--- src/rtl/ctrl_hub75_defs.sv ---
`default_nettype none
// +--------------------------------------------------------------------------+
// | Module      : ctrl_hub75_defs (package)                                  |
// | Description : Shared state encodings and width helper for the HUB75      |
// |               bit-plane (BCM) scan controller.                           |
// | Revision    : 1.0 - initial release                                      |
// +--------------------------------------------------------------------------+
package ctrl_hub75_defs;

  // Scan FSM states, explicitly encoded so waveforms read the same everywhere
  typedef enum logic [2:0] {
    S_IDLE  = 3'd0,
    S_FETCH = 3'd1,
    S_LOAD  = 3'd2,
    S_CLK   = 3'd3,
    S_LATCH = 3'd4,
    S_SHOW  = 3'd5,
    S_BLANK = 3'd6
  } state_t;

  // Ceiling log2, usable in parameter elaboration
  function automatic int clog2(input int value);
    int r;
    r = 0;
    while ((1 << r) < value) r++;
    return r;
  endfunction

endpackage
`default_nettype wire

--- src/rtl/ctrl_hub75_bcm_if.sv ---
`default_nettype none
// +--------------------------------------------------------------------------+
// | Module      : ctrl_hub75_bcm_if                                          |
// | Description : Pixel-RAM port plus HUB75 panel pins of the BCM scan       |
// |               controller. master = controller, slave = RAM/panel side.   |
// | Revision    : 1.0 - initial release                                      |
// +--------------------------------------------------------------------------+
interface ctrl_hub75_bcm_if
  import ctrl_hub75_defs::*;
#(
  parameter int COLS = 64,
  parameter int ROWS = 32,
  parameter int BITS = 4
);
  localparam int COL_W = clog2(COLS);
  localparam int ROW_W = clog2(ROWS);

  logic                   init;
  logic [ROW_W+COL_W-1:0] px_addr;
  logic [6*BITS-1:0]      px_data;
  logic                   R0, G0, B0, R1, G1, B1;
  logic                   PX_CLK;
  logic                   LATCH;
  logic                   NOE;
  logic [ROW_W-1:0]       ROW_SEL;
  logic                   frame_done;
  logic                   busy;

  modport master (
    input  init, px_data,
    output px_addr, R0, G0, B0, R1, G1, B1, PX_CLK, LATCH, NOE, ROW_SEL,
           frame_done, busy
  );

  modport slave (
    output init, px_data,
    input  px_addr, R0, G0, B0, R1, G1, B1, PX_CLK, LATCH, NOE, ROW_SEL,
           frame_done, busy
  );

endinterface
`default_nettype wire

--- src/rtl/counter_z.sv ---
`default_nettype none
// +--------------------------------------------------------------------------+
// | Module      : counter_z                                                  |
// | Description : Up-counter with synchronous clear, increment enable and a  |
// |               terminal-count flag z (q equals the supplied last value).  |
// | Revision    : 1.0 - initial release                                      |
// +--------------------------------------------------------------------------+
module counter_z #(
  parameter int W = 4
) (
  input  logic         clk,
  input  logic         rst,
  input  logic         clr,
  input  logic         inc,
  input  logic [W-1:0] last,
  output logic [W-1:0] q,
  output logic         z
);

  // Count register: clear has priority over increment
  always_ff @(posedge clk or negedge rst) begin
    if (!rst) begin
      q <= '0;
    end else if (clr) begin
      q <= '0;
    end else if (inc) begin
      q <= q + W'(1);
    end
  end

  assign z = (q == last);

endmodule
`default_nettype wire

--- src/rtl/ctrl_hub75_bcm.sv ---
`default_nettype none
// +--------------------------------------------------------------------------+
// | Module      : ctrl_hub75_bcm                                             |
// | Description : HUB75 LED panel scan controller using binary-coded         |
// |               modulation: shifts one bit plane per row, latches it and   |
// |               lights it for DELAY_BASE<<bit cycles.                      |
// | Revision    : 1.0 - initial release                                      |
// +--------------------------------------------------------------------------+
module ctrl_hub75_bcm
  import ctrl_hub75_defs::*;
#(
  parameter int COLS       = 64,
  parameter int ROWS       = 32,
  parameter int BITS       = 4,
  parameter int DELAY_BASE = 16
) (
  input  logic             clk,
  input  logic             rst,
  ctrl_hub75_bcm_if.master bus
);

  localparam int COL_W = clog2(COLS);
  localparam int ROW_W = clog2(ROWS);
  localparam int BIT_W = (BITS > 1) ? clog2(BITS) : 1;
  localparam int ON_W  = clog2((DELAY_BASE << (BITS - 1)) + 1);

  localparam logic [COL_W-1:0] c_COL_LAST = COL_W'(COLS - 1);
  localparam logic [ROW_W-1:0] c_ROW_LAST = ROW_W'(ROWS - 1);
  localparam logic [BIT_W-1:0] c_BIT_LAST = BIT_W'(BITS - 1);
  localparam logic [ON_W-1:0]  c_ON_BASE  = ON_W'(DELAY_BASE);

  state_t                 r_state;
  logic [ROW_W+COL_W-1:0] r_px_addr;
  logic [5:0]             r_rgb;
  logic                   r_px_clk;
  logic                   r_latch;
  logic                   r_noe;
  logic [ROW_W-1:0]       r_row_sel;
  logic                   r_frame_done;
  logic                   r_busy;

  logic [COL_W-1:0] w_col_q, w_col_nxt;
  logic [ROW_W-1:0] w_row_q, w_row_nxt;
  logic [BIT_W-1:0] w_bit_q;
  logic [ON_W-1:0]  w_on_q, w_on_last;
  logic             w_col_z, w_row_z, w_bit_z, w_on_z;
  logic             w_col_clr, w_col_inc, w_row_clr, w_row_inc;
  logic             w_bit_clr, w_bit_inc, w_on_clr, w_on_inc;
  logic             w_frame_end;
  logic [5:0]       w_plane;
  logic             w_unused_on;

  // Counter control decode and next col/row values used to form px_addr
  always_comb begin
    w_frame_end = w_bit_z && w_row_z;
    w_col_clr   = (r_state == S_IDLE) || ((r_state == S_CLK) && w_col_z);
    w_col_inc   = (r_state == S_CLK) && !w_col_z;
    w_bit_clr   = (r_state == S_IDLE) || ((r_state == S_BLANK) && w_bit_z);
    w_bit_inc   = (r_state == S_BLANK) && !w_bit_z;
    w_row_clr   = (r_state == S_IDLE) || ((r_state == S_BLANK) && w_frame_end);
    w_row_inc   = (r_state == S_BLANK) && w_bit_z && !w_row_z;
    w_on_clr    = (r_state != S_SHOW);
    w_on_inc    = (r_state == S_SHOW);
    w_on_last   = (c_ON_BASE << w_bit_q) - ON_W'(1);
    w_col_nxt   = w_col_q;
    w_row_nxt   = w_row_q;
    if (w_col_clr)      w_col_nxt = '0;
    else if (w_col_inc) w_col_nxt = w_col_q + COL_W'(1);
    if (w_row_clr)      w_row_nxt = '0;
    else if (w_row_inc) w_row_nxt = w_row_q + ROW_W'(1);
  end

  // On-time is only consumed through its terminal flag
  assign w_unused_on = ^w_on_q;

  counter_z #(.W(COL_W)) u_col (
    .clk(clk), .rst(rst), .clr(w_col_clr), .inc(w_col_inc),
    .last(c_COL_LAST), .q(w_col_q), .z(w_col_z)
  );
  counter_z #(.W(ROW_W)) u_row (
    .clk(clk), .rst(rst), .clr(w_row_clr), .inc(w_row_inc),
    .last(c_ROW_LAST), .q(w_row_q), .z(w_row_z)
  );
  counter_z #(.W(BIT_W)) u_bit (
    .clk(clk), .rst(rst), .clr(w_bit_clr), .inc(w_bit_inc),
    .last(c_BIT_LAST), .q(w_bit_q), .z(w_bit_z)
  );
  counter_z #(.W(ON_W)) u_on (
    .clk(clk), .rst(rst), .clr(w_on_clr), .inc(w_on_inc),
    .last(w_on_last), .q(w_on_q), .z(w_on_z)
  );

  // Pick the current bit plane out of each of the six colour fields
  for (genvar f = 0; f < 6; f++) begin : g_field
    logic [BITS-1:0] w_field;
    assign w_field    = bus.px_data[f*BITS +: BITS];
    assign w_plane[f] = w_field[w_bit_q];
  end

  // Scan FSM; every panel output is registered for the state being entered
  always_ff @(posedge clk or negedge rst) begin
    if (!rst) begin
      r_state      <= S_IDLE;
      r_px_addr    <= '0;
      r_rgb        <= '0;
      r_px_clk     <= 1'b0;
      r_latch      <= 1'b0;
      r_noe        <= 1'b1;
      r_row_sel    <= '0;
      r_frame_done <= 1'b0;
      r_busy       <= 1'b0;
    end else begin
      r_px_clk     <= 1'b0;
      r_latch      <= 1'b0;
      r_noe        <= 1'b1;
      r_frame_done <= 1'b0;
      case (r_state)
        S_IDLE: begin
          if (bus.init) begin
            r_state   <= S_FETCH;
            r_busy    <= 1'b1;
            r_px_addr <= {w_row_nxt, w_col_nxt};
          end
        end
        S_FETCH: r_state <= S_LOAD;
        S_LOAD: begin
          r_state  <= S_CLK;
          r_px_clk <= 1'b1;
          r_rgb    <= w_plane;
        end
        S_CLK: begin
          if (w_col_z) begin
            r_state   <= S_LATCH;
            r_latch   <= 1'b1;
            r_row_sel <= w_row_q;
          end else begin
            r_state   <= S_FETCH;
            r_px_addr <= {w_row_nxt, w_col_nxt};
          end
        end
        S_LATCH: begin
          r_state <= S_SHOW;
          r_noe   <= 1'b0;
        end
        S_SHOW: begin
          if (w_on_z) begin
            r_state      <= S_BLANK;
            r_frame_done <= w_frame_end;
          end else begin
            r_noe <= 1'b0;
          end
        end
        S_BLANK: begin
          r_px_addr <= {w_row_nxt, w_col_nxt};
          // Run enable is only honoured at the frame boundary
          if (w_frame_end && !bus.init) begin
            r_state <= S_IDLE;
            r_busy  <= 1'b0;
          end else begin
            r_state <= S_FETCH;
          end
        end
        default: begin
          r_state <= S_IDLE;
          r_busy  <= 1'b0;
        end
      endcase
    end
  end

  assign bus.px_addr    = r_px_addr;
  assign bus.R0         = r_rgb[0];
  assign bus.G0         = r_rgb[1];
  assign bus.B0         = r_rgb[2];
  assign bus.R1         = r_rgb[3];
  assign bus.G1         = r_rgb[4];
  assign bus.B1         = r_rgb[5];
  assign bus.PX_CLK     = r_px_clk;
  assign bus.LATCH      = r_latch;
  assign bus.NOE        = r_noe;
  assign bus.ROW_SEL    = r_row_sel;
  assign bus.frame_done = r_frame_done;
  assign bus.busy       = r_busy;

endmodule
`default_nettype wire

--- src/flat_wrapper.sv ---
// flat-port wrapper written by rule: the top's interface ports become plain ports
module ctrl_hub75_bcm_flat import ctrl_hub75_defs::*;
#(
  parameter int COLS       = 64,
  parameter int ROWS       = 32,
  parameter int BITS       = 4,
  parameter int DELAY_BASE = 16
)
  (clk, rst, bus_init, bus_px_data, bus_px_addr, bus_R0, bus_G0, bus_B0, bus_R1, bus_G1, bus_B1, bus_PX_CLK, bus_LATCH, bus_NOE, bus_ROW_SEL, bus_frame_done, bus_busy);
  ctrl_hub75_bcm_if #(.COLS(COLS), .ROWS(ROWS), .BITS(BITS)) bus_i ();
  input  logic clk;
  input  logic rst;
  input wire logic [$bits(bus_i.init)-1:0] bus_init;
  input wire logic [$bits(bus_i.px_data)-1:0] bus_px_data;
  output wire logic [$bits(bus_i.px_addr)-1:0] bus_px_addr;
  output wire logic [$bits(bus_i.R0)-1:0] bus_R0;
  output wire logic [$bits(bus_i.G0)-1:0] bus_G0;
  output wire logic [$bits(bus_i.B0)-1:0] bus_B0;
  output wire logic [$bits(bus_i.R1)-1:0] bus_R1;
  output wire logic [$bits(bus_i.G1)-1:0] bus_G1;
  output wire logic [$bits(bus_i.B1)-1:0] bus_B1;
  output wire logic [$bits(bus_i.PX_CLK)-1:0] bus_PX_CLK;
  output wire logic [$bits(bus_i.LATCH)-1:0] bus_LATCH;
  output wire logic [$bits(bus_i.NOE)-1:0] bus_NOE;
  output wire logic [$bits(bus_i.ROW_SEL)-1:0] bus_ROW_SEL;
  output wire logic [$bits(bus_i.frame_done)-1:0] bus_frame_done;
  output wire logic [$bits(bus_i.busy)-1:0] bus_busy;
  assign bus_i.init = bus_init;
  assign bus_i.px_data = bus_px_data;
  assign bus_px_addr = bus_i.px_addr;
  assign bus_R0 = bus_i.R0;
  assign bus_G0 = bus_i.G0;
  assign bus_B0 = bus_i.B0;
  assign bus_R1 = bus_i.R1;
  assign bus_G1 = bus_i.G1;
  assign bus_B1 = bus_i.B1;
  assign bus_PX_CLK = bus_i.PX_CLK;
  assign bus_LATCH = bus_i.LATCH;
  assign bus_NOE = bus_i.NOE;
  assign bus_ROW_SEL = bus_i.ROW_SEL;
  assign bus_frame_done = bus_i.frame_done;
  assign bus_busy = bus_i.busy;
  ctrl_hub75_bcm #(.COLS(COLS), .ROWS(ROWS), .BITS(BITS), .DELAY_BASE(DELAY_BASE)) u_core (.clk(clk), .rst(rst), .bus(bus_i));
endmodule
--- config.mk ---
export PLATFORM = ihp-sg13g2
export DESIGN_NAME = ctrl_hub75_bcm_flat
export DESIGN_NICKNAME = d
export VERILOG_FILES = /design/src/rtl/ctrl_hub75_defs.sv /design/src/rtl/ctrl_hub75_bcm_if.sv /design/src/rtl/counter_z.sv /design/src/rtl/ctrl_hub75_bcm.sv /design/src/flat_wrapper.sv
export SDC_FILE = /design/constraint.sdc
export NUM_CORES = 1
export LEC_CHECK = 0
export BUFFER_PORTS_ARGS = -buffer_cell sg13g2_buf_2
export CAP_MARGIN = 10
export CORE_MARGIN = 22
export CORE_UTILIZATION = 56
export CTS_BUF_LIST = sg13g2_buf_4 sg13g2_buf_8
export DETAILED_ROUTE_END_ITERATION = 7
export PLACE_DENSITY = 0.83
export SYNTH_ARGS = -nofsm -noshare
export SYNTH_HDL_FRONTEND = slang
export SYNTH_SLANG_ARGS = --single-unit
--- constraint.sdc ---
create_clock -name clk -period 1.5 [get_ports clk]
set_input_delay 0.3 -clock clk [delete_from_list [all_inputs] [get_ports clk]]
set_output_delay 0.3 -clock clk [all_outputs]
set_load 0.02 [all_outputs]
==> results of run 1 <==
worst max-delay path: stages, from the launching register on:
cell             delay [ns]
sg13g2_dfrbpq_1        0.25
sg13g2_nand3_1         0.26
sg13g2_o21ai_1         0.19
sg13g2_o21ai_1         0.09
sg13g2_buf_1           0.16
sg13g2_mux2_1          0.17
cell families after synthesis:
| logic type | Yosys count | synth area share (%) |
|---|---|---|
| flops | 51 | 54.9 |
| xor+xnor | 14 | 4.47 |
| mux | 26 | 13.0 |
| compound gates | 38 | 8.01 |
| simple gates | 77 | 14.8 |
| buf+inv | 29 | 4.82 |
state kept, by name, summed over array words and instances (netlist names):
name                   cells
u_core.bus.px_addr        11
u_core.bus.busy            1
u_core.bus.LATCH           1
u_core.u_bit.q             2
u_core.u_col.q             6
u_core.u_row.q             5
u_core.bus.ROW_SEL         5
u_core.bus.NOE             1
u_core.r_state             3
u_core.r_rgb               6
u_core.bus.frame_done      1
u_core.u_on.q              8
u_core.bus.PX_CLK          1
cell usage in the layout (no fill, tap or decap), drive strengths merged:
cell and count:
o21ai 19, nor3 10, mux2 20, buf 86, nand2 14, a21oi 11
nor4 1, nor2 25, dfrbpq 51, nand3b 2, and2 1, mux4 6
a22oi 5, nand2b 6, xor2 2, or2 1, nand3 8, a21o 3
nor2b 3, xnor2 12, inv 24, and4 1, nand4 5
power by group:
part / switching [mW] / internal (mW)
registers: 0.00241 / 1.82
logic: 0.0354 / 0.0361
clock network: 0.290 / 0.231
total: 0.328 / 2.09
routing by layer:
| metal | routed length, µm | track usage, % | vias to the layer above |
|---|---|---|---|
| Metal5 | 0 | 0 | - |
| Metal3 | 3520 | 9.92 | 29 |
| Metal2 | 4340 | 16.5 | 834 |
| Metal1 | - | - | 1012 |
| Metal4 | 159 | 0 | 0 |
worst max-delay path by stage:
stage,startpoint,to,slack (ns),cells past startpoint
6_report,u_core.u_col.q[0],u_core.bus.px_addr[3],0.27,5
5_1_grt,u_core.u_col.q[0],u_core.bus.px_addr[3],0.16,5
4_1_cts,u_core.u_col.q[0],u_core.bus.px_addr[3],0.28,5
3_5_place_dp,u_core.u_col.q[0],u_core.bus.px_addr[3],0.30,5
3_3_place_gp,u_core.u_col.q[0],u_core.bus.px_addr[8],0.34,5
2_1_floorplan,u_core.u_col.q[0],u_core.bus.px_addr[0],0.41,6
stage by stage:
step,util [%],instance area (µm²),setup WS [ns],cells
2_1_floorplan,-,4550,0.413,235
3_3_place_gp,65.5,5110,0.343,302
3_5_place_dp,65.5,5110,0.297,302
4_1_cts,67.5,5270,0.278,316
5_1_grt,67.5,5270,0.164,316
6_report,67.5,5270,0.266,316
cell type report:
class / instances / area, µm²
inverter: 19 / 103
multi-input combinational: 155 / 1830
sequential: 51 / 2500
clock buffer: 9 / 131
timing repair buffer: 77 / 677
fill: 389 / 2530
clock inverter: 5 / 27.2
==> report_table.html, run 1 <==
<table>
<tr><th>Metric</th><th>Value</th></tr>
<tr><th colspan="2">Floorplanning</th></tr>
<tr><td>Number of rows in the core area</td><td>23</td></tr>
<tr><td>Number of I/O pins</td><td>54</td></tr>
<tr><td>Die Area</td><td>approximately 18,000 µm²</td></tr>
<tr><td>Overall die width</td><td>134 µm</td></tr>
<tr><td>Core Region</td><td>7800 µm²</td></tr>
<tr><td>Taps Inserted</td><td>0</td></tr>
<tr><td>Die span in y</td><td>approximately 130 µm</td></tr>
<tr><td>Initial Util</td><td>about three fifths</td></tr>
<tr><th colspan="2">Routing</th></tr>
<tr><td>DRC violations left</td><td>0</td></tr>
<tr><td>Total length of routed wires</td><td>8.03 mm</td></tr>
<tr><td>Iteration-0 DRC Markers</td><td>about 110</td></tr>
<tr><td>Via density per instance</td><td>between 5 and 6</td></tr>
<tr><td>Pre-Repair DR Iteration Count</td><td>4</td></tr>
<tr><td>Number of vias after detailed routing</td><td>1,875</td></tr>
<tr><td>Wire length per cell</td><td>25.4 µm</td></tr>
<tr><td>Number of nets still failing antenna checks after routing</td><td>0</td></tr>
<tr><th colspan="2">Layout</th></tr>
<tr><td>Net count of the finished layout</td><td>340</td></tr>
<tr><td>Fraction of layout cells with a size suffix above 1</td><td>between 20% and 30%</td></tr>
<tr><td>Number of inserted diodes</td><td>0</td></tr>
<tr><td>Layout area overhead</td><td>15.8%</td></tr>
<tr><th colspan="2">GRT</th></tr>
<tr><td>Number of antenna violations at the first check in global routing</td><td>0</td></tr>
<tr><td>Number of global-route vias before repair</td><td>a little under 2,000</td></tr>
<tr><td>Largest net degree at the start of global routing</td><td>9</td></tr>
<tr><td>Global-route congestion overflow total</td><td>0</td></tr>
<tr><td>All-layer global routing usage</td><td>6.40%</td></tr>
<tr><td>First-pass GRT wire length</td><td>approximately 12 mm</td></tr>
<tr><th colspan="2">STA</th></tr>
<tr><td>Final worst path period share</td><td>between 80 and 90%</td></tr>
<tr><td>Highest attainable clock frequency</td><td>between 0.8 and 0.9 GHz</td></tr>
<tr><td>Max-fanout violation count</td><td>0</td></tr>
<tr><td>Worst Hold Margin</td><td>0.302 ns</td></tr>
<tr><td>Tightest slew margin relative to the limit</td><td>between 80% and 90%</td></tr>
<tr><td>Aggregate negative setup slack</td><td>0 ns</td></tr>
<tr><td>Setup violators final</td><td>0</td></tr>
<tr><td>Number of failing hold endpoints at the final stage</td><td>0</td></tr>
<tr><td>Pin slew with the least headroom to its limit</td><td>between 0.3 and 0.4 ns</td></tr>
<tr><td>Final number of max-transition violations</td><td>0</td></tr>
<tr><td>Crit path time final</td><td>about 1.2 ns</td></tr>
<tr><td>Clk_skew</td><td>around 0.0045 ns</td></tr>
<tr><td>RSZ-0062 raised after global routing</td><td>false</td></tr>
<tr><th colspan="2">Placement</th></tr>
<tr><td>Weighted congestion reported at the end of routability-driven placement</td><td>about 0.53</td></tr>
<tr><td>Detailed Place HPWL</td><td>about 6.4 mm</td></tr>
<tr><td>Port-buffer cells</td><td>between 50 and 60</td></tr>
<tr><th colspan="2">Synth</th></tr>
<tr><td>Number of warning messages in the yosys log</td><td>1</td></tr>
<tr><td>Post-synth top area share</td><td>54.9%</td></tr>
<tr><td>Yosys reg bits</td><td>51</td></tr>
<tr><td>Post-synthesis average cell area</td><td>19.4 µm²</td></tr>
<tr><td>Share of synthesized area occupied by flip-flops and latches</td><td>54.9%</td></tr>
<tr><td>Top cells by area in the synthesized netlist</td><td>sg13g2_dfrbpq_1, sg13g2_mux2_1, sg13g2_mux4_1</td></tr>
<tr><td>Most numerous cell types in the synthesized netlist</td><td>sg13g2_dfrbpq_1, sg13g2_nor2_1, sg13g2_mux2_1, sg13g2_inv_1, sg13g2_o21ai_1</td></tr>
<tr><td>Post-synth top flop</td><td>sg13g2_dfrbpq_1</td></tr>
<tr><td>Number of nets produced by synthesis</td><td>262</td></tr>
<tr><td>Area of the mapped netlist</td><td>between 4000 and 5000 µm²</td></tr>
<tr><td>Count of different cell masters after synthesis</td><td>28</td></tr>
<tr><td>Most repeated cell in the gate-level netlist after synthesis</td><td>sg13g2_dfrbpq_1</td></tr>
<tr><td>Cell taking the most area after synthesis</td><td>sg13g2_dfrbpq_1</td></tr>
<tr><td>Mapped Cells</td><td>roughly 240</td></tr>
<tr><th colspan="2">Worst setup path</th></tr>
<tr><td>Reg2Reg Depth</td><td>5</td></tr>
<tr><td>Data required time of the worst path</td><td>roughly 1.6 ns</td></tr>
<tr><td>Reg-to-reg slack, setup</td><td>approximately 0.27 ns</td></tr>
<tr><td>Worst setup path category</td><td>flip-flop to flip-flop</td></tr>
<tr><td>End of the worst register-to-register path</td><td>u_core.bus.px_addr[3]</td></tr>
<tr><td>Largest driver fanout on the critical path</td><td>8</td></tr>
<tr><td>FF-to-FF Start</td><td>u_core.u_col.q[0]</td></tr>
<tr><td>Startpoint types</td><td>flip-flop</td></tr>
<tr><td>Critical path data arrival time</td><td>between 1 and 1.5 ns</td></tr>
<tr><td>Worst setup EP type</td><td>flip-flop</td></tr>
<tr><th colspan="2">Clocking</th></tr>
<tr><td>Largest buffer count on any clock path</td><td>2</td></tr>
<tr><td>Clk sink count</td><td>51</td></tr>
<tr><td>Count of buffers added by post-CTS timing repair for setup</td><td>0</td></tr>
<tr><td>Clk pin slew, worst setup/hold paths</td><td>0.05 ns</td></tr>
<tr><td>Clock root buffer</td><td>sg13g2_buf_4</td></tr>
<tr><td>Maximum level of the CTS H-tree</td><td>3</td></tr>
<tr><td>Clock insertion delay at the later pin of the skew report</td><td>approximately 0.23 ns</td></tr>
<tr><td>Count of cells resized by post-cts repair</td><td>0</td></tr>
<tr><td>Number of buffers added to fix hold violations after cts</td><td>0</td></tr>
<tr><td>Clock tree from TritonCTS</td><td>built</td></tr>
<tr><td>Number of buffers created by CTS</td><td>9</td></tr>
<tr><th colspan="2">Power</th></tr>
<tr><td>Total power</td><td>about 2.4 mW</td></tr>
<tr><td>Worst-case vdd ir drop</td><td>3.77 mV</td></tr>
<tr><td>Power density over the cells</td><td>about 460 nW/µm²</td></tr>
<tr><td>Lkg Pwr</td><td>approximately 180 nW</td></tr>
<tr><th colspan="2">Run</th></tr>
<tr><td>Max-cap violation count</td><td>0</td></tr>
<tr><th colspan="2">Status</th></tr>
<tr><td>Outcome</td><td>complete, no violations</td></tr>
<tr><th colspan="2">Hold path</th></tr>
<tr><td>Min-delay worst type</td><td>primary input to async pin</td></tr>
</table>
Power figures use the tool's default switching activity.
==> inputs of run 2 (changes only) <==
--- a/config.mk
+++ b/config.mk
@@ -5,6 +5,7 @@
 export SDC_FILE = /design/constraint.sdc
 export NUM_CORES = 1
 export LEC_CHECK = 0
+export ABC_AREA = 1
 export BUFFER_PORTS_ARGS = -buffer_cell sg13g2_buf_2
 export CAP_MARGIN = 10
 export CORE_MARGIN = 22
==> constraint.sdc (replaced) <==
create_clock -name clk -period 1.2 [get_ports clk]
set_input_delay 0.24 -clock clk [delete_from_list [all_inputs] [get_ports clk]]
set_output_delay 0.24 -clock clk [all_outputs]
set_load 0.02 [all_outputs]
==> run 2 against run 1 <==
Effect of this change: count of clock-buffer cells in the layout is the same; synthesized area is 1.6% lower; sequential cell count unchanged; critical path type unchanged.
==> report_table.html, run 2 <==
<table>
<tr><th>Metric</th><th>Value</th></tr>
<tr><th colspan="2">Synth</th></tr>
<tr><td>Mapped Cells</td><td>283 (+20%)</td></tr>
<tr><td>Post-synthesis average cell area</td><td>15.8 µm² (-18%)</td></tr>
<tr><td>Share of synthesized area occupied by flip-flops and latches</td><td>55.8% (+0.89 points)</td></tr>
<tr><td>Count of different cell masters after synthesis</td><td>25 (-11%)</td></tr>
<tr><td>Number of nets produced by synthesis</td><td>310 (+18%)</td></tr>
<tr><td>Cell taking the most area after synthesis</td><td>sg13g2_dfrbpq_1</td></tr>
<tr><td>Post-synth top area share</td><td>55.8% (+0.89 points)</td></tr>
<tr><td>Yosys reg bits</td><td>51 (unchanged)</td></tr>
<tr><td>Most numerous cell types in the synthesized netlist</td><td>sg13g2_nand2_1, sg13g2_dfrbpq_1, sg13g2_inv_1, sg13g2_nor2_1, sg13g2_nand3_1</td></tr>
<tr><td>Post-synth top flop</td><td>sg13g2_dfrbpq_1</td></tr>
<tr><td>Number of warning messages in the yosys log</td><td>1 (unchanged)</td></tr>
<tr><td>Top cells by area in the synthesized netlist</td><td>sg13g2_dfrbpq_1, sg13g2_nand2_1, sg13g2_inv_1</td></tr>
<tr><td>Most repeated cell in the gate-level netlist after synthesis</td><td>sg13g2_nand2_1</td></tr>
<tr><td>Area of the mapped netlist</td><td>4480 µm² (-1.6%)</td></tr>
<tr><th colspan="2">Layout</th></tr>
<tr><td>Layout area overhead</td><td>18.5%</td></tr>
<tr><td>Number of inserted diodes</td><td>0 (unchanged)</td></tr>
<tr><td>Net count of the finished layout</td><td>399 (+17%)</td></tr>
<tr><td>Number of flip-flops in the largest register</td><td>11 (unchanged)</td></tr>
<tr><td>Commonest cells after routing, fill and taps aside</td><td>sg13g2_nand2_1, sg13g2_buf_2, sg13g2_dfrbpq_1</td></tr>
<tr><td>Fraction of layout cells with a size suffix above 1</td><td>23.5% (+1.3 points)</td></tr>
<tr><td>Finished Cell Area</td><td>5310 µm² (+0.69%)</td></tr>
<tr><td>Core occupancy in the finished layout</td><td>68.3% (+0.83 points)</td></tr>
<tr><td>Most common library cell in the layout ignoring fill and taps</td><td>sg13g2_nand2_1</td></tr>
<tr><th colspan="2">Placement</th></tr>
<tr><td>Detailed Place HPWL</td><td>6.60 mm (+3.7%)</td></tr>
<tr><td>Weighted congestion reported at the end of routability-driven placement</td><td>0.483 (-8.8%)</td></tr>
<tr><td>Instance area at placement</td><td>5080 µm² (-0.57%)</td></tr>
<tr><td>Port-buffer cells</td><td>53 (unchanged)</td></tr>
<tr><th colspan="2">Routing</th></tr>
<tr><td>Pre-Repair DR Iteration Count</td><td>4 (unchanged)</td></tr>
<tr><td>Number of vias after detailed routing</td><td>2,153 (+15%)</td></tr>
<tr><td>Wire length per cell</td><td>22.5 µm (-11%)</td></tr>
<tr><td>Detail Route Metal3 WL</td><td>3.32 mm (-5.7%)</td></tr>
<tr><td>Metal2 routed wirelength after detailed routing</td><td>4.73 mm (+8.8%)</td></tr>
<tr><td>Routed wl Metal4</td><td>405 µm (+150%)</td></tr>
<tr><td>Uppermost metal layer occupied by signal nets</td><td>Metal4</td></tr>
<tr><td>Via density per instance</td><td>5.74 (-3.2%)</td></tr>
<tr><td>DRC violations left</td><td>0 (unchanged)</td></tr>
<tr><td>Number of nets still failing antenna checks after routing</td><td>0 (unchanged)</td></tr>
<tr><td>Total length of routed wires</td><td>8.45 mm (+5.3%)</td></tr>
<tr><td>Iteration-0 DRC Markers</td><td>131 (+21%)</td></tr>
<tr><th colspan="2">STA</th></tr>
<tr><td>Final worst path period share</td><td>92.0% (+9.7 points)</td></tr>
<tr><td>Max-fanout violation count</td><td>0 (unchanged)</td></tr>
<tr><td>Number of failing hold endpoints at the final stage</td><td>0 (unchanged)</td></tr>
<tr><td>Clk_skew</td><td>0.00557 ns (+0.00110 ns)</td></tr>
<tr><td>Setup violators final</td><td>0 (unchanged)</td></tr>
<tr><td>Highest attainable clock frequency</td><td>0.906 GHz (+12%)</td></tr>
<tr><td>Final number of max-transition violations</td><td>0 (unchanged)</td></tr>
<tr><td>Crit path time final</td><td>1.10 ns (-0.131 ns)</td></tr>
<tr><td>Pin slew with the least headroom to its limit</td><td>0.343 ns (+0.0141 ns)</td></tr>
<tr><td>Worst Hold Margin</td><td>0.237 ns (-0.0654 ns)</td></tr>
<tr><td>Tightest slew margin relative to the limit</td><td>86.3% (-0.56 points)</td></tr>
<tr><td>Aggregate negative setup slack</td><td>0 ns (unchanged)</td></tr>
<tr><th colspan="2">Worst setup path</th></tr>
<tr><td>Critical path data arrival time</td><td>1.22 ns (-0.13 ns)</td></tr>
<tr><td>Worst setup EP type</td><td>flip-flop</td></tr>
<tr><td>Worst setup path category</td><td>flip-flop to flip-flop</td></tr>
<tr><td>Largest driver fanout on the critical path</td><td>8 (unchanged)</td></tr>
<tr><td>Data required time of the worst path</td><td>1.31 ns (-0.31 ns)</td></tr>
<tr><td>Crit-path max cell delay</td><td>0.22 ns (-0.04 ns)</td></tr>
<tr><td>List of cells traversed by the critical path</td><td>nand2_1 -&gt; nor2_2 -&gt; nor2_2 -&gt; a21oi_2 -&gt; o21ai_1 -&gt; buf_8 -&gt; inv_8 -&gt; buf_2 -&gt; nand3_1 -&gt; nand2_1</td></tr>
<tr><td>Library cell contributing the largest single delay on the critical path</td><td>sg13g2_dfrbpq_2</td></tr>
<tr><td>Startpoint types</td><td>flip-flop</td></tr>
<tr><th colspan="2">Floorplanning</th></tr>
<tr><td>Die Area</td><td>17,800 µm² (-1.1%)</td></tr>
<tr><td>Overall die width</td><td>133 µm (-0.54%)</td></tr>
<tr><td>Die span in y</td><td>133 µm (-0.54%)</td></tr>
<tr><td>Number of rows in the core area</td><td>23 (unchanged)</td></tr>
<tr><td>Number of I/O pins</td><td>54 (unchanged)</td></tr>
<tr><td>Taps Inserted</td><td>0 (unchanged)</td></tr>
<tr><td>Initial Util</td><td>57.7% (-0.62 points)</td></tr>
<tr><td>Core Region</td><td>7760 µm² (-0.53%)</td></tr>
<tr><th colspan="2">Power</th></tr>
<tr><td>Total power</td><td>4.53 mW (+87%)</td></tr>
<tr><td>Combinational share of power</td><td>25.1% (+22 points)</td></tr>
<tr><td>Switching power total</td><td>1.11 mW (+240%)</td></tr>
<tr><td>Switching share of total power</td><td>24.6% (+11 points)</td></tr>
<tr><td>Flop pwr share</td><td>60.7% (-15 points)</td></tr>
<tr><td>Lkg Pwr</td><td>181 nW (-1.2%)</td></tr>
<tr><td>Share of power burned in the clock network</td><td>14.3% (-7.3 points)</td></tr>
<tr><td>Worst-case vdd ir drop</td><td>11.3 mV (+200%)</td></tr>
<tr><td>Power density over the cells</td><td>853 nW/µm² (+86%)</td></tr>
<tr><td>Cell internal power dissipation</td><td>3.41 mW (+63%)</td></tr>
<tr><th colspan="2">Run</th></tr>
<tr><td>Max-cap violation count</td><td>0 (unchanged)</td></tr>
<tr><th colspan="2">GRT</th></tr>
<tr><td>Largest net degree at the start of global routing</td><td>9 (unchanged)</td></tr>
<tr><td>All-layer global routing usage</td><td>6.78% (+0.38 points)</td></tr>
<tr><td>Global-route congestion overflow total</td><td>0 (unchanged)</td></tr>
<tr><td>Number of antenna violations at the first check in global routing</td><td>0 (unchanged)</td></tr>
<tr><td>Number of global-route vias before repair</td><td>2,117 (+9.9%)</td></tr>
<tr><td>First-pass GRT wire length</td><td>13.2 mm (+6.3%)</td></tr>
<tr><th colspan="2">Clocking</th></tr>
<tr><td>Maximum level of the CTS H-tree</td><td>3 (unchanged)</td></tr>
<tr><td>Clock tree from TritonCTS</td><td>built</td></tr>
<tr><td>Largest buffer count on any clock path</td><td>2 (unchanged)</td></tr>
<tr><td>Clk sink count</td><td>51 (unchanged)</td></tr>
<tr><td>Clock insertion delay at the later pin of the skew report</td><td>0.23 ns (about the same)</td></tr>
<tr><td>Clk pin slew, worst setup/hold paths</td><td>0.05 ns (about the same)</td></tr>
<tr><td>Number of buffers created by CTS</td><td>9 (unchanged)</td></tr>
<tr><td>Clock root buffer</td><td>sg13g2_buf_4</td></tr>
<tr><th colspan="2">Hold path</th></tr>
<tr><td>Min-delay worst type</td><td>primary input to flip-flop</td></tr>
<tr><th colspan="2">Status</th></tr>
<tr><td>Outcome</td><td>complete, no violations</td></tr>
</table>
==> run 2: cell families (layout without fill, tap and decap cells) <==
kind of cell | after synthesis | count (layout) | synth area share (%)
xor gates and xnor gates | 2 | 2 | 0.648
buffers and inverters | 43 | 135 | 6.93
and+or+nand+nor | 152 | 152 | 27.8
AOI/OAI and AO/OA | 28 | 28 | 5.95
DFF | 51 | 51 | 55.8
muxes | 7 | 7 | 2.84
==> run 2: through the flow <==
stage	instances	setup slack (ns)
after floorplan	283	0.0693
final	375	0.0964
after global routing	375	-0.0143
after CTS	374	0.00389
after global placement	359	0.0573
after detailed placement	359	-0.00769
==> run 2: path summary, 6_finish.rpt <==
path	startpoint	to	slack, ns	depth (start not counted)
setup / recovery	u_core.r_state[1]	u_core.bus.px_addr[8]	0.1	10
hold / removal	bus_px_data[20]	u_core.r_rgb[5]	0.24	3
setup reg to reg	u_core.r_state[1]	u_core.bus.px_addr[8]	0.1	10
hold reg to reg	u_core.u_on.q[0]	u_core.u_on.q[0]	0.27	1
max in group asynchronous	rst	u_core.u_col.q[4]	0.55	3
min in group asynchronous	rst	u_core.u_on.q[7]	0.26	1
==> run 2: layout make-up <==
cell class	instances	area (µm²)
timing repair buffer	82	719
fill	383	2460
inverter	39	227
clock buffer	9	131
sequential	51	2510
multi-input combinational	189	1700
clock inverter	5	27.2
==> run 2: timing repair <==
action                                  CTS  global route
cloned                                    0             0
pin swaps                                 0             3
gates resized for setup                   1            10
endpoints found under the setup margin    2            19
hold buffers                              0             0
setup buffers                             1             1
==> run 2: per-layer routing <==
layer	global-route usage [%]	vias up
Metal1	-	1131
Metal5	0	-
Metal3	9.69	82
Metal2	18.6	940
Metal4	0	0
==> run 2: power groups by stage <==
| stage | registers [mW] | logic [mW] | clock network, mW |
|---|---|---|---|
| after floorplan | 2.86 | 0.673 | 0 |
| after global placement | 2.76 | 1.03 | 0 |
| after detailed placement | 2.77 | 1.07 | 0 |
| after CTS | 2.74 | 1.13 | 0.672 |
| after global routing | 2.77 | 1.25 | 0.728 |
| final | 2.75 | 1.13 | 0.646 |
==> run 2: worst max-delay path, delay by kind of cell, from the launching register on <==
family	cells	cell delay [ns]
flip-flops	1	0.22
AND/OR/NAND/NOR	5	0.38
buffers and inverters	3	0.23
AO/OA/AOI/OAI	2	0.15
